File: config.mk
export PLATFORM = ihp-sg13g2
export DESIGN_NAME = instruction_cache_flat
export DESIGN_NICKNAME = d
export VERILOG_FILES = /design/src/rtl/instruction_cache_if.sv /design/src/rtl/instruction_cache.sv /design/src/flat_wrapper.sv
export SDC_FILE = /design/constraint.sdc
export NUM_CORES = 1
export LEC_CHECK = 0
export BUFFER_PORTS_ARGS = -buffer_cell sg13g2_buf_2
export CELL_PAD_IN_SITES_DETAIL_PLACEMENT = 0
export CELL_PAD_IN_SITES_GLOBAL_PLACEMENT = 2
export CORE_ASPECT_RATIO = 0.8
export CORE_MARGIN = 35
export CORE_UTILIZATION = 50
export DETAILED_ROUTE_END_ITERATION = 12
export PLACE_DENSITY_LB_ADDON = 0.1
export SETUP_SLACK_MARGIN = 0.1
export SYNTH_ARGS = -nofsm -noshare
export SYNTH_HDL_FRONTEND = slang
export SYNTH_SLANG_ARGS = --single-unit
File: constraint.sdc
create_clock -name CLOCK -period 6 [get_ports CLOCK]
set_clock_uncertainty 0.2 [all_clocks]
set_input_delay 1.2 -clock CLOCK [delete_from_list [all_inputs] [get_ports CLOCK]]
set_output_delay 1.2 -clock CLOCK [all_outputs]
set_load 0.01 [all_outputs]
File: src/rtl/instruction_cache_if.sv
// Fetch-side and memory-side signal bundle of the instruction cache.
// Latency: none (wires only).
// Backpressure: BUSYWAIT stalls the CPU; MEM_BUSYWAIT stalls the cache.
//
// Port summary
//   PC / INSTRUCTION / BUSYWAIT / FLUSH   CPU fetch side
//   MEM_READ / MEM_ADDRESS                block read request towards memory
//   MEM_READDATA / MEM_BUSYWAIT           block response from memory
//   HIT_COUNT / MISS_COUNT                performance counters
// The cache binds to the slave modport. The fetch stage, the instruction
// memory and the performance monitor together form the master side.
interface instruction_cache_if #(
   parameter int CNT_W = 32
);
   logic [31:0]      PC;
   logic [31:0]      INSTRUCTION;
   logic             BUSYWAIT;
   logic             FLUSH;
   logic             MEM_READ;
   logic [27:0]      MEM_ADDRESS;
   logic [127:0]     MEM_READDATA;
   logic             MEM_BUSYWAIT;
   logic [CNT_W-1:0] HIT_COUNT;
   logic [CNT_W-1:0] MISS_COUNT;

   modport slave (
      input  PC,
      input  FLUSH,
      input  MEM_READDATA,
      input  MEM_BUSYWAIT,
      output INSTRUCTION,
      output BUSYWAIT,
      output MEM_READ,
      output MEM_ADDRESS,
      output HIT_COUNT,
      output MISS_COUNT
   );

   modport master (
      output PC,
      output FLUSH,
      output MEM_READDATA,
      output MEM_BUSYWAIT,
      input  INSTRUCTION,
      input  BUSYWAIT,
      input  MEM_READ,
      input  MEM_ADDRESS,
      input  HIT_COUNT,
      input  MISS_COUNT
   );
endinterface

File: src/rtl/instruction_cache.sv
// Direct-mapped read-only instruction cache, 2**INDEX_W lines of 128 bits.
// Latency: hit returns the instruction in the same cycle; a miss costs the memory latency + 2.
// Backpressure: BUSYWAIT holds the CPU during a miss; MEM_BUSYWAIT holds the refill.
//
// Port summary
//   CLOCK        single clock, everything updates on the rising edge
//   RESET        synchronous, active-low
//   bus.PC       fetch byte address: [3:2] word, [4 +: INDEX_W] index, rest tag
//   bus.INSTRUCTION / bus.BUSYWAIT   instruction, valid while BUSYWAIT is low
//   bus.FLUSH    invalidate every line
//   bus.MEM_*    128-bit block read towards the instruction memory
//   bus.HIT_COUNT / bus.MISS_COUNT   saturating performance counters
module instruction_cache #(
   parameter int INDEX_W = 3,
   parameter int CNT_W   = 32
) (
   input logic                CLOCK,
   input logic                RESET,
   instruction_cache_if.slave bus
);
   localparam int NUM_SETS = 2 ** INDEX_W;
   localparam int TAG_W    = 28 - INDEX_W;

   typedef enum logic [1:0] {
      IDLE,
      FETCH,
      FILL
   } state_t;

   // FSM and control state
   state_t              state;
   logic [27:0]         miss_addr;
   logic                mem_read;
   logic                busy_seen;
   logic                flush_pending;
   logic [CNT_W-1:0]    hit_count;
   logic [CNT_W-1:0]    miss_count;

   // Line storage. Only the valid bits need a reset value.
   logic [NUM_SETS-1:0] valid_bits;
   logic [TAG_W-1:0]    tag_mem  [NUM_SETS];
   logic [127:0]        data_mem [NUM_SETS];

   // Lookup
   logic [INDEX_W-1:0]  pc_index;
   logic [TAG_W-1:0]    pc_tag;
   logic [1:0]          pc_word;
   logic [127:0]        line_data;
   logic                hit;
   logic                lookup_hit;

   // Refill target
   logic [INDEX_W-1:0]  fill_index;
   logic [TAG_W-1:0]    fill_tag;
   logic                flush_now;

   // Byte offset within the word never selects anything.
   logic                unused_pc_bits;

   assign pc_index       = bus.PC[4 +: INDEX_W];
   assign pc_tag         = bus.PC[31 -: TAG_W];
   assign pc_word        = bus.PC[3:2];
   assign unused_pc_bits = ^bus.PC[1:0];

   assign line_data  = data_mem[pc_index];
   assign hit        = valid_bits[pc_index] && (tag_mem[pc_index] == pc_tag);
   assign lookup_hit = (state == IDLE) && hit;

   assign fill_index = miss_addr[INDEX_W-1:0];
   assign fill_tag   = miss_addr[27 -: TAG_W];
   // A flush seen at any point of the miss, including the FILL cycle itself,
   // must also kill the line that is being written.
   assign flush_now  = flush_pending || bus.FLUSH;

   assign bus.INSTRUCTION = line_data[{pc_word, 5'd0} +: 32];
   assign bus.BUSYWAIT    = !RESET || !lookup_hit;
   assign bus.MEM_READ    = mem_read;
   assign bus.MEM_ADDRESS = miss_addr;
   assign bus.HIT_COUNT   = hit_count;
   assign bus.MISS_COUNT  = miss_count;

   // Control FSM. MEM_READ and MEM_ADDRESS are registered here so they stay
   // constant for the whole FETCH state regardless of what PC does.
   always_ff @(posedge CLOCK) begin
      if (!RESET) begin
         state         <= IDLE;
         valid_bits    <= '0;
         miss_addr     <= '0;
         mem_read      <= 1'b0;
         busy_seen     <= 1'b0;
         flush_pending <= 1'b0;
         hit_count     <= '0;
         miss_count    <= '0;
      end else begin
         case (state)
            IDLE: begin
               if (bus.FLUSH) begin
                  valid_bits <= '0;
               end
               if (hit) begin
                  if (hit_count != {CNT_W{1'b1}}) begin
                     hit_count <= hit_count + CNT_W'(1);
                  end
               end else begin
                  miss_addr <= bus.PC[31:4];
                  mem_read  <= 1'b1;
                  busy_seen <= 1'b0;
                  state     <= FETCH;
                  if (miss_count != {CNT_W{1'b1}}) begin
                     miss_count <= miss_count + CNT_W'(1);
                  end
               end
            end

            FETCH: begin
               if (bus.FLUSH) begin
                  flush_pending <= 1'b1;
               end
               // Memory must first raise MEM_BUSYWAIT; a low level on entry
               // is left over from the previous transfer, not an answer.
               if (bus.MEM_BUSYWAIT) begin
                  busy_seen <= 1'b1;
               end else if (busy_seen) begin
                  mem_read <= 1'b0;
                  state    <= FILL;
               end
            end

            FILL: begin
               if (flush_now) begin
                  valid_bits <= '0;
               end else begin
                  valid_bits[fill_index] <= 1'b1;
               end
               flush_pending <= 1'b0;
               busy_seen     <= 1'b0;
               state         <= IDLE;
            end

            default: begin
               state    <= IDLE;
               mem_read <= 1'b0;
            end
         endcase
      end
   end

   // Tag and data arrays are written only in FILL. Reset blocks the write so
   // a response that arrives after an abandoned request cannot land anywhere.
   always_ff @(posedge CLOCK) begin
      if (RESET && (state == FILL)) begin
         tag_mem[fill_index]  <= fill_tag;
         data_mem[fill_index] <= bus.MEM_READDATA;
      end
   end
endmodule

File: src/flat_wrapper.sv
// flat-port wrapper written by rule: the top's interface ports become plain ports
module instruction_cache_flat 
#(
   parameter int INDEX_W = 3,
   parameter int CNT_W   = 32
)
  (CLOCK, RESET, bus_PC, bus_FLUSH, bus_MEM_READDATA, bus_MEM_BUSYWAIT, bus_INSTRUCTION, bus_BUSYWAIT, bus_MEM_READ, bus_MEM_ADDRESS, bus_HIT_COUNT, bus_MISS_COUNT);
  instruction_cache_if #(.CNT_W(CNT_W)) bus_i ();
  input logic CLOCK;
  input logic RESET;
  input wire logic [$bits(bus_i.PC)-1:0] bus_PC;
  input wire logic [$bits(bus_i.FLUSH)-1:0] bus_FLUSH;
  input wire logic [$bits(bus_i.MEM_READDATA)-1:0] bus_MEM_READDATA;
  input wire logic [$bits(bus_i.MEM_BUSYWAIT)-1:0] bus_MEM_BUSYWAIT;
  output wire logic [$bits(bus_i.INSTRUCTION)-1:0] bus_INSTRUCTION;
  output wire logic [$bits(bus_i.BUSYWAIT)-1:0] bus_BUSYWAIT;
  output wire logic [$bits(bus_i.MEM_READ)-1:0] bus_MEM_READ;
  output wire logic [$bits(bus_i.MEM_ADDRESS)-1:0] bus_MEM_ADDRESS;
  output wire logic [$bits(bus_i.HIT_COUNT)-1:0] bus_HIT_COUNT;
  output wire logic [$bits(bus_i.MISS_COUNT)-1:0] bus_MISS_COUNT;
  assign bus_i.PC = bus_PC;
  assign bus_i.FLUSH = bus_FLUSH;
  assign bus_i.MEM_READDATA = bus_MEM_READDATA;
  assign bus_i.MEM_BUSYWAIT = bus_MEM_BUSYWAIT;
  assign bus_INSTRUCTION = bus_i.INSTRUCTION;
  assign bus_BUSYWAIT = bus_i.BUSYWAIT;
  assign bus_MEM_READ = bus_i.MEM_READ;
  assign bus_MEM_ADDRESS = bus_i.MEM_ADDRESS;
  assign bus_HIT_COUNT = bus_i.HIT_COUNT;
  assign bus_MISS_COUNT = bus_i.MISS_COUNT;
  instruction_cache #(.INDEX_W(INDEX_W), .CNT_W(CNT_W)) u_core (.CLOCK(CLOCK), .RESET(RESET), .bus(bus_i));
endmodule
==> summary.txt, run 1 <==
Fillers = 10.5k
vias per inst = 5.87
GPL Wtd Cong = 0.489
cell count after synthesis = 4060
Clk pin slew, worst setup/hold paths = 0.02 ns
f_max = 200 MHz
cts bufs inserted = 216
final hold vios = 0
Sum Neg Setup Slack = 0 ns
synthesis-stage register bit count = 1329
Hold WS = 0.0792 ns
first-pass GRT wire length = 309000 um
dpl cell area = 124000 sq um
CP max stage cell = buf_1
max-fanout violation count = 1
Crit path buffers/inverters = 7
Yosys warning count = 1
Row Count = 111
final instance area = 134000 sq um
fin. max-slew vios = 0
Max VDD drop = 0.00492 V
Reg-to-Reg End = u_core.data_mem[1][74]
number of global-route vias before repair = 38.6k
CTS Buffer Depth = 4
core area = 222000 sq um
WL final = 210000 um
root buffer cell = buf_16
final period utilization = 0.834
slowest cell delay on critical path = 0.44 ns
Synth area leaders = dfrbpq_1 58%, mux2_1 22%, mux4_1 12%
final setup violating endpoints = 0
DP HPWL = 158000 um
wire per inst = 35.8 um
top cell type by total area after synthesis = dfrbpq_1
Yosys cell types = 35
hold endpoint = u_core.valid_bits[0]
Max-Cap Viols = 0
P per Cell Area = 158 nW/um^2
grt total ovfl = 0
worst r2r src = u_core.state[0]
Slew HR = 0.526
nature of the critical path endpoint = primary output
Cell Count, Final, Fillers Out = 5855
Worst Tran Pin Value = 1.19 ns
Routed Antenna Nets = 0
initial antenna violation count = 15
status = finished, violations left
commonest non-fill, non-tap cell in the layout = mux2_1
Total GRT Usage = 0.0892
post-cts resize count = 0
most used cell, CP = buf_2
crit path launch type = input port
Tapcells = 0
hold path cells = 2
CP cell instances = buf_2, buf_2, buf_2, buf_1, buf_1, buf_1, mux4_1, mux4_1, mux2_1, buf_2
die width = 600 um
H-tree level count = 5
I/O Buffers = 287
Die Y = 494 um
hold_buf cts = 0
Nets = 6011
failing checks = fanout limit
First-pass DRT Iterations = 4
io pins = 290
arrival time at the worst endpoint = 3.60 ns
most used cells in the layout excluding fill and tap cells = 1362 x mux2_1, 1329 x dfrbpq_1, 1329 x tiehi
Syn Area/Cell = 27.7 sq um
clock latency on the worst-skew pair = 0.43 ns
pin count of the biggest net entering global routing = 17
Placed Cells = 5629
DR iter-0 viols = 1115
Post-Syn Area = 112000 sq um
Area Overhead vs Synth = 19.0%
R2R Setup Slk = 2.97 ns
Leakage Power = 6440 nW
clk sink count = 1329
vias = 34.3k
Initial Utilization = 0.506
worst-path maximum fanout = 8
top_reg_cell synth = dfrbpq_1
RSZ-0062 raised after global routing = false
die area = 297000 sq um
reg2reg path depth = 8
start point of the worst min-delay path = u_core.valid_bits[0]
layout cell share with drive strength beyond 1 = 0.0979
Setup CP Type = in2out
CP delay by family, top = buffers and inverters
postcts setup bufs = 0
min cycle time layout = 5.00 ns
Yosys top cell area share = 0.579
Post-route DRC = 0
CTS tree = built
HP Class = reg2reg
Seq/Total Area, Yosys = 0.579
WP data required = 4.60 ns
through the flow:
step                power (mW)  utilization  setup slack [ns]
floorplan                 12.9            -              1.94
global placement          13.1        0.556             0.926
detailed placement        13.1        0.556             0.921
CTS                       21.2        0.602             0.924
global route              21.6        0.602             0.692
finish                    21.1        0.602             0.997
synth_stat cells, types with 2 or more instances:
cell type  count
buf_8         17
buf_16         8
and4_1        21
xor2_1         6
nand2b_1      36
nand2_1       81
dfrbpq_1    1329
a22oi_1        2
or3_1         14
mux4_1       343
nor4_1         5
and3_1         9
buf_2         70
nor4_2         2
inv_1         18
a21o_1         4
nand4_1       34
mux2_1      1362
a21oi_2       13
a221oi_1       2
nor2b_1        5
xnor2_1       25
buf_4         18
nor2_1        61
nand3b_1       2
nor3_1        12
o21ai_1       35
buf_1        366
nand3_1       41
a21oi_1       59
and2_1        56
cells by family after synthesis:
group / count (synthesis) / share of synthesized area
mux: 1705 / 0.336
flops: 1329 / 0.579
buf+inv: 499 / 0.0394
simple gates: 380 / 0.0311
compound gates: 115 / 0.0102
xor+xnor: 31 / 0.00400
other cells: 1 / 0.0000646
worst max-delay path by stage:
stage,depth (start not counted),startpoint,end
after global placement,11,bus_PC[5],bus_BUSYWAIT
after global routing,11,bus_PC[5],bus_BUSYWAIT
after CTS,11,bus_PC[5],bus_BUSYWAIT
after detailed placement,11,bus_PC[5],bus_BUSYWAIT
final,10,bus_PC[6],bus_INSTRUCTION[17]
after floorplan,9,bus_PC[6],bus_INSTRUCTION[10]
state kept, by name (all words and copies together), names as in the netlist:
register                cells
u_core.valid_bits           8
u_core.bus.HIT_COUNT       32
u_core.bus.MISS_COUNT      32
u_core.bus.MEM_READ         1
u_core.data_mem          1024
u_core.state                2
u_core.bus.MEM_ADDRESS     28
u_core.tag_mem            200
u_core.flush_pending        1
u_core.busy_seen            1
where the power goes:
| group | internal (mW) | total [mW] | switching [mW] |
|---|---|---|---|
| Combinational | 0.396 | 0.779 | 0.382 |
| Clock | 5.43 | 8.15 | 2.72 |
| Sequential | 12.2 | 12.2 | 0.0422 |
| Total | 18.0 | 21.1 | 3.14 |
worst reg2reg max path: stages, from the launching register on:
cell and delay, ns:
dfrbpq_1 0.21, buf_1 0.13, inv_1 0.07, nand4_1 0.26, nor3_1 0.99, buf_2 0.41, buf_2 0.21, buf_1 0.23
mux2_1 0.21
per-layer routing:
layer | up-vias | routed length (um) | track usage
Metal2 | 15600 | 111000 | 0.209
Metal4 | 24 | 1110 | 0
Metal1 | 18500 | - | -
Metal5 | - | 187 | 0
Metal3 | 187 | 97000 | 0.153
cell type report:
type / count / area [sq um] / share of cell area
sequential: 1329 / 65100 / 0.487
multi-input combinational: 2231 / 42900 / 0.320
clock buffer: 224 / 10200 / 0.0760
tie: 1329 / 9650 / 0.0721
timing repair buffer: 720 / 5850 / 0.0437
inverter: 20 / 116 / 0.000868
clock inverter: 1 / 5.44 / 0.0000407
antenna: 1 / 5.44 / 0.0000407
Note: power is estimated with default switching activity, not from simulation.
==> inputs of run 2 (changes only) <==
ABC_AREA = 1   (was unset)
CORE_UTILIZATION = 37   (was 50)
clock period = 4.4 ns   (was 6 ns; I/O delays follow)
==> run 2 against run 1 <==
  * The flow still finishes with violations (fanout limit)
  * Critical path depth up 3
  * First-iteration DRC count up 96%
  * Cell count grew 62%
  * Register-to-register slack worse by 2.0 ns
  * Non-clock buffer count increased by 528
  * Synthesized cell count grew 80%
  * Via count up 57%
  * Global-route usage grew 0.38 points
  * Sequential cell count stayed put
  * Largest cell class unchanged
==> summary.txt, run 2 <==
top cell types by occurrence after synthesis = 1639 x o21ai_1, 1559 x nand2_1, 1329 x dfrbpq_1, 677 x a21oi_1, 541 x buf_1
GPL Wtd Cong = 0.483 (-1.2%)
sw frac = 0.184 (+0.0352)
cell count after synthesis = 7313 (+80%)
Initial Utilization = 0.373 (-0.132)
die area = 395000 sq um (+33%)
number of global-route vias before repair = 56.2k (+46%)
top_reg_cell synth = dfrbpq_1
hold_buf cts = 0 (unchanged)
fin. max-slew vios = 0 (unchanged)
WL final = 294000 um (+40%)
Max VDD drop = 0.0134 V (+170%)
max reg flops = 1024 (unchanged)
Setup CP Type = in2out
Final Power = 33.2 mW (+57%)
First-pass DRT Iterations = 7 (+3)
GRT busiest layer = Metal2
power share of the clock group = 0.341 (-0.045)
pin count of the biggest net entering global routing = 17 (unchanged)
combinational power share = 0.079 (+0.042)
Clk pin slew, worst setup/hold paths = 0.03 ns (about the same)
die width = 694 um (+16%)
FF/Latch Area = 65100 sq um (unchanged)
hold endpoint = u_core.valid_bits[0]
Yosys cell types = 36 (+2.9%)
most used cells in the layout excluding fill and tap cells = 1639 x o21ai_1, 1559 x nand2_1, 1329 x dfrbpq_1, 1329 x tiehi, 802 x buf_1
Yosys top cell area share = 0.565 (-0.0146)
nature of the critical path endpoint = primary output
Synth area leaders = dfrbpq_1 56%, o21ai_1 13%, nand2_1 9.8%
Area Overhead vs Synth = 22.0%
final setup violating endpoints = 0 (unchanged)
CTS tree = built
P per Cell Area = 236 nW/um^2 (+49%)
status = finished, violations left
Routed Antenna Nets = 0 (unchanged)
Total GRT Usage = 0.0931 (+0.00383)
HP Class = reg2reg
Leakage Power = 11200 nW (+73%)
Fillers = 18.8k (+79%)
Cell Count, Final, Fillers Out = 9513 (+62%)
wire per inst = 30.9 um (-14%)
Nets = 9670 (+61%)
P_int = 27.1 mW (+50%)
final hold vios = 0 (unchanged)
grt total ovfl = 0 (unchanged)
Post-route DRC = 0 (unchanged)
root buffer cell = buf_16
arrival time at the worst endpoint = 3.00 ns (-0.60 ns)
initial antenna violation count = 4 (-11)
Metal2 usage = 0.205 (-0.00366)
vias = 53.9k (+57%)
register with the most flip-flops = u_core.data_mem
sw power = 6.10 mW (+94%)
Syn Area/Cell = 15.8 sq um (-43%)
failing checks = fanout limit
Yosys warning count = 1 (unchanged)
Placed Cells = 9287 (+65%)
synthesis-stage register bit count = 1329 (unchanged)
area of the multi-input gates = 42800 sq um (about the same)
R2R Setup Slk = 1.01 ns (-1.96 ns)
cts bufs inserted = 216 (unchanged)
most frequent cell after synthesis = o21ai_1
layout cell share with drive strength beyond 1 = 0.0745 (-0.0234)
max-fanout violation count = 1 (unchanged)
grt Metal3 use = 0.170 (+0.0164)
Hold WS = 0.0788 ns (-0.000418 ns)
hold path cells = 2 (unchanged)
DR iter-0 viols = 2186 (+96%)
commonest non-fill, non-tap cell in the layout = o21ai_1
core area = 309000 sq um (+39%)
Worst Tran Pin Value = 0.624 ns (-0.565 ns)
CTS Buffer Depth = 4 (unchanged)
f_max = 245 MHz
Reg-to-Reg End = u_core.bus.MISS_COUNT[25]
WP data required = 3.32 ns (-1.28 ns)
io pins = 290 (unchanged)
crit path launch type = input port
Regs by FF count = u_core.data_mem x1024, u_core.tag_mem x200
start point of the worst min-delay path = u_core.valid_bits[0]
DP HPWL = 227000 um (+44%)
min cycle time layout = 4.08 ns
Die Y = 569 um (+15%)
first-pass GRT wire length = 428000 um (+39%)
reg2reg path depth = 17 (+9)
Ant. Diodes = 0 (-1)
Seq/Total Area, Yosys = 0.565 (-0.0146)
final period utilization = 0.928
Post-Syn Area = 115000 sq um (+2.6%)
RSZ-0062 raised after global routing = true
Sum Neg Setup Slack = 0 ns (unchanged)
part of the power in registers = 0.580 (+0.002)
top cell type by total area after synthesis = dfrbpq_1
Row Count = 131 (+18%)
Tapcells = 0 (unchanged)
I/O Buffers = 287 (unchanged)
clk sink count = 1329 (unchanged)
Slew HR = 0.751 (+0.225)
clock latency on the worst-skew pair = 0.44 ns (about the same)
worst r2r src = u_core.bus.MISS_COUNT[1]
H-tree level count = 5 (unchanged)
vias per inst = 5.66 (-3.4%)
Metal4 GRT Util = 0.000235 (+0.000235)
Max-Cap Viols = 0 (unchanged)
worst-path maximum fanout = 8 (unchanged)
==> run 2: layout make-up <==
cell class	count	area share
clock buffer	224	0.0722
sequential	1329	0.463
inverter	462	0.0180
timing repair buffer	1248	0.0738
clock inverter	1	0.0000387
multi-input combinational	4920	0.305
tie	1329	0.0686
==> run 2: worst max-delay path, stage by stage <==
cell and delay (ns):
buf_2 0.17, buf_1 0.26, buf_2 0.23, buf_1 0.21, buf_1 0.22, a21oi_1 0.07, o21ai_1 0.05, nand3_1 0.08
nand2_1 0.14, a22oi_1 0.11, buf_1 0.25, a22oi_1 0.18, buf_2 0.13
==> run 2: layer usage <==
metal | routed length [um] | share of wire
Metal2 | 146000 | 0.50
Metal4 | 3990 | 0.014
Metal3 | 143000 | 0.49
Metal5 | 36 | 0.00012
==> run 2: how the worst max path moves through the flow <==
stage | start | to | cells after the start
after floorplan | bus_PC[6] | bus_INSTRUCTION[7] | 12
after global placement | bus_PC[4] | bus_BUSYWAIT | 18
after detailed placement | bus_PC[4] | bus_BUSYWAIT | 18
after CTS | bus_PC[4] | bus_BUSYWAIT | 18
after global routing | bus_PC[4] | bus_BUSYWAIT | 16
final | bus_PC[4] | bus_INSTRUCTION[16] | 13
==> run 2: cells by family (layout without fill, tap and decap cells) <==
kind of cell,Yosys count,in the layout,share of synthesized area
other cells,1,1329,0.0000629
mux,1,1,0.000157
flops,1329,1329,0.565
simple gates,2306,2306,0.157
compound gates,2595,2595,0.212
xor+xnor,18,18,0.00227
buf+inv,1063,1935,0.0640
==> run 2: repair_timing <==
item                                    in CTS  in global routing
endpoints found under the setup margin       0                  4
setup buffers                                0                  1
resized for setup                            0                  2
==> run 2: power by group through the flow <==
stage,Sequential [mW],Clock (mW),Combinational [mW]
global route,19.4,11.9,3.00
CTS,19.3,11.4,2.62
global placement,19.4,0,2.56
floorplan,19.2,0,1.78
detailed placement,19.4,0,2.60
finish,19.3,11.3,2.60
==> run 2: stage by stage <==
| step | instance area [sq um] | worst slack [ns] | util |
|---|---|---|---|
| detailed placement | 130000 | 0.182 | 0.422 |
| finish | 141000 | 0.318 | 0.455 |
| floorplan | 125000 | 1.16 | - |
| CTS | 141000 | 0.171 | 0.455 |
| global placement | 130000 | 0.171 | 0.422 |
| global route | 141000 | 0.0555 | 0.455 |
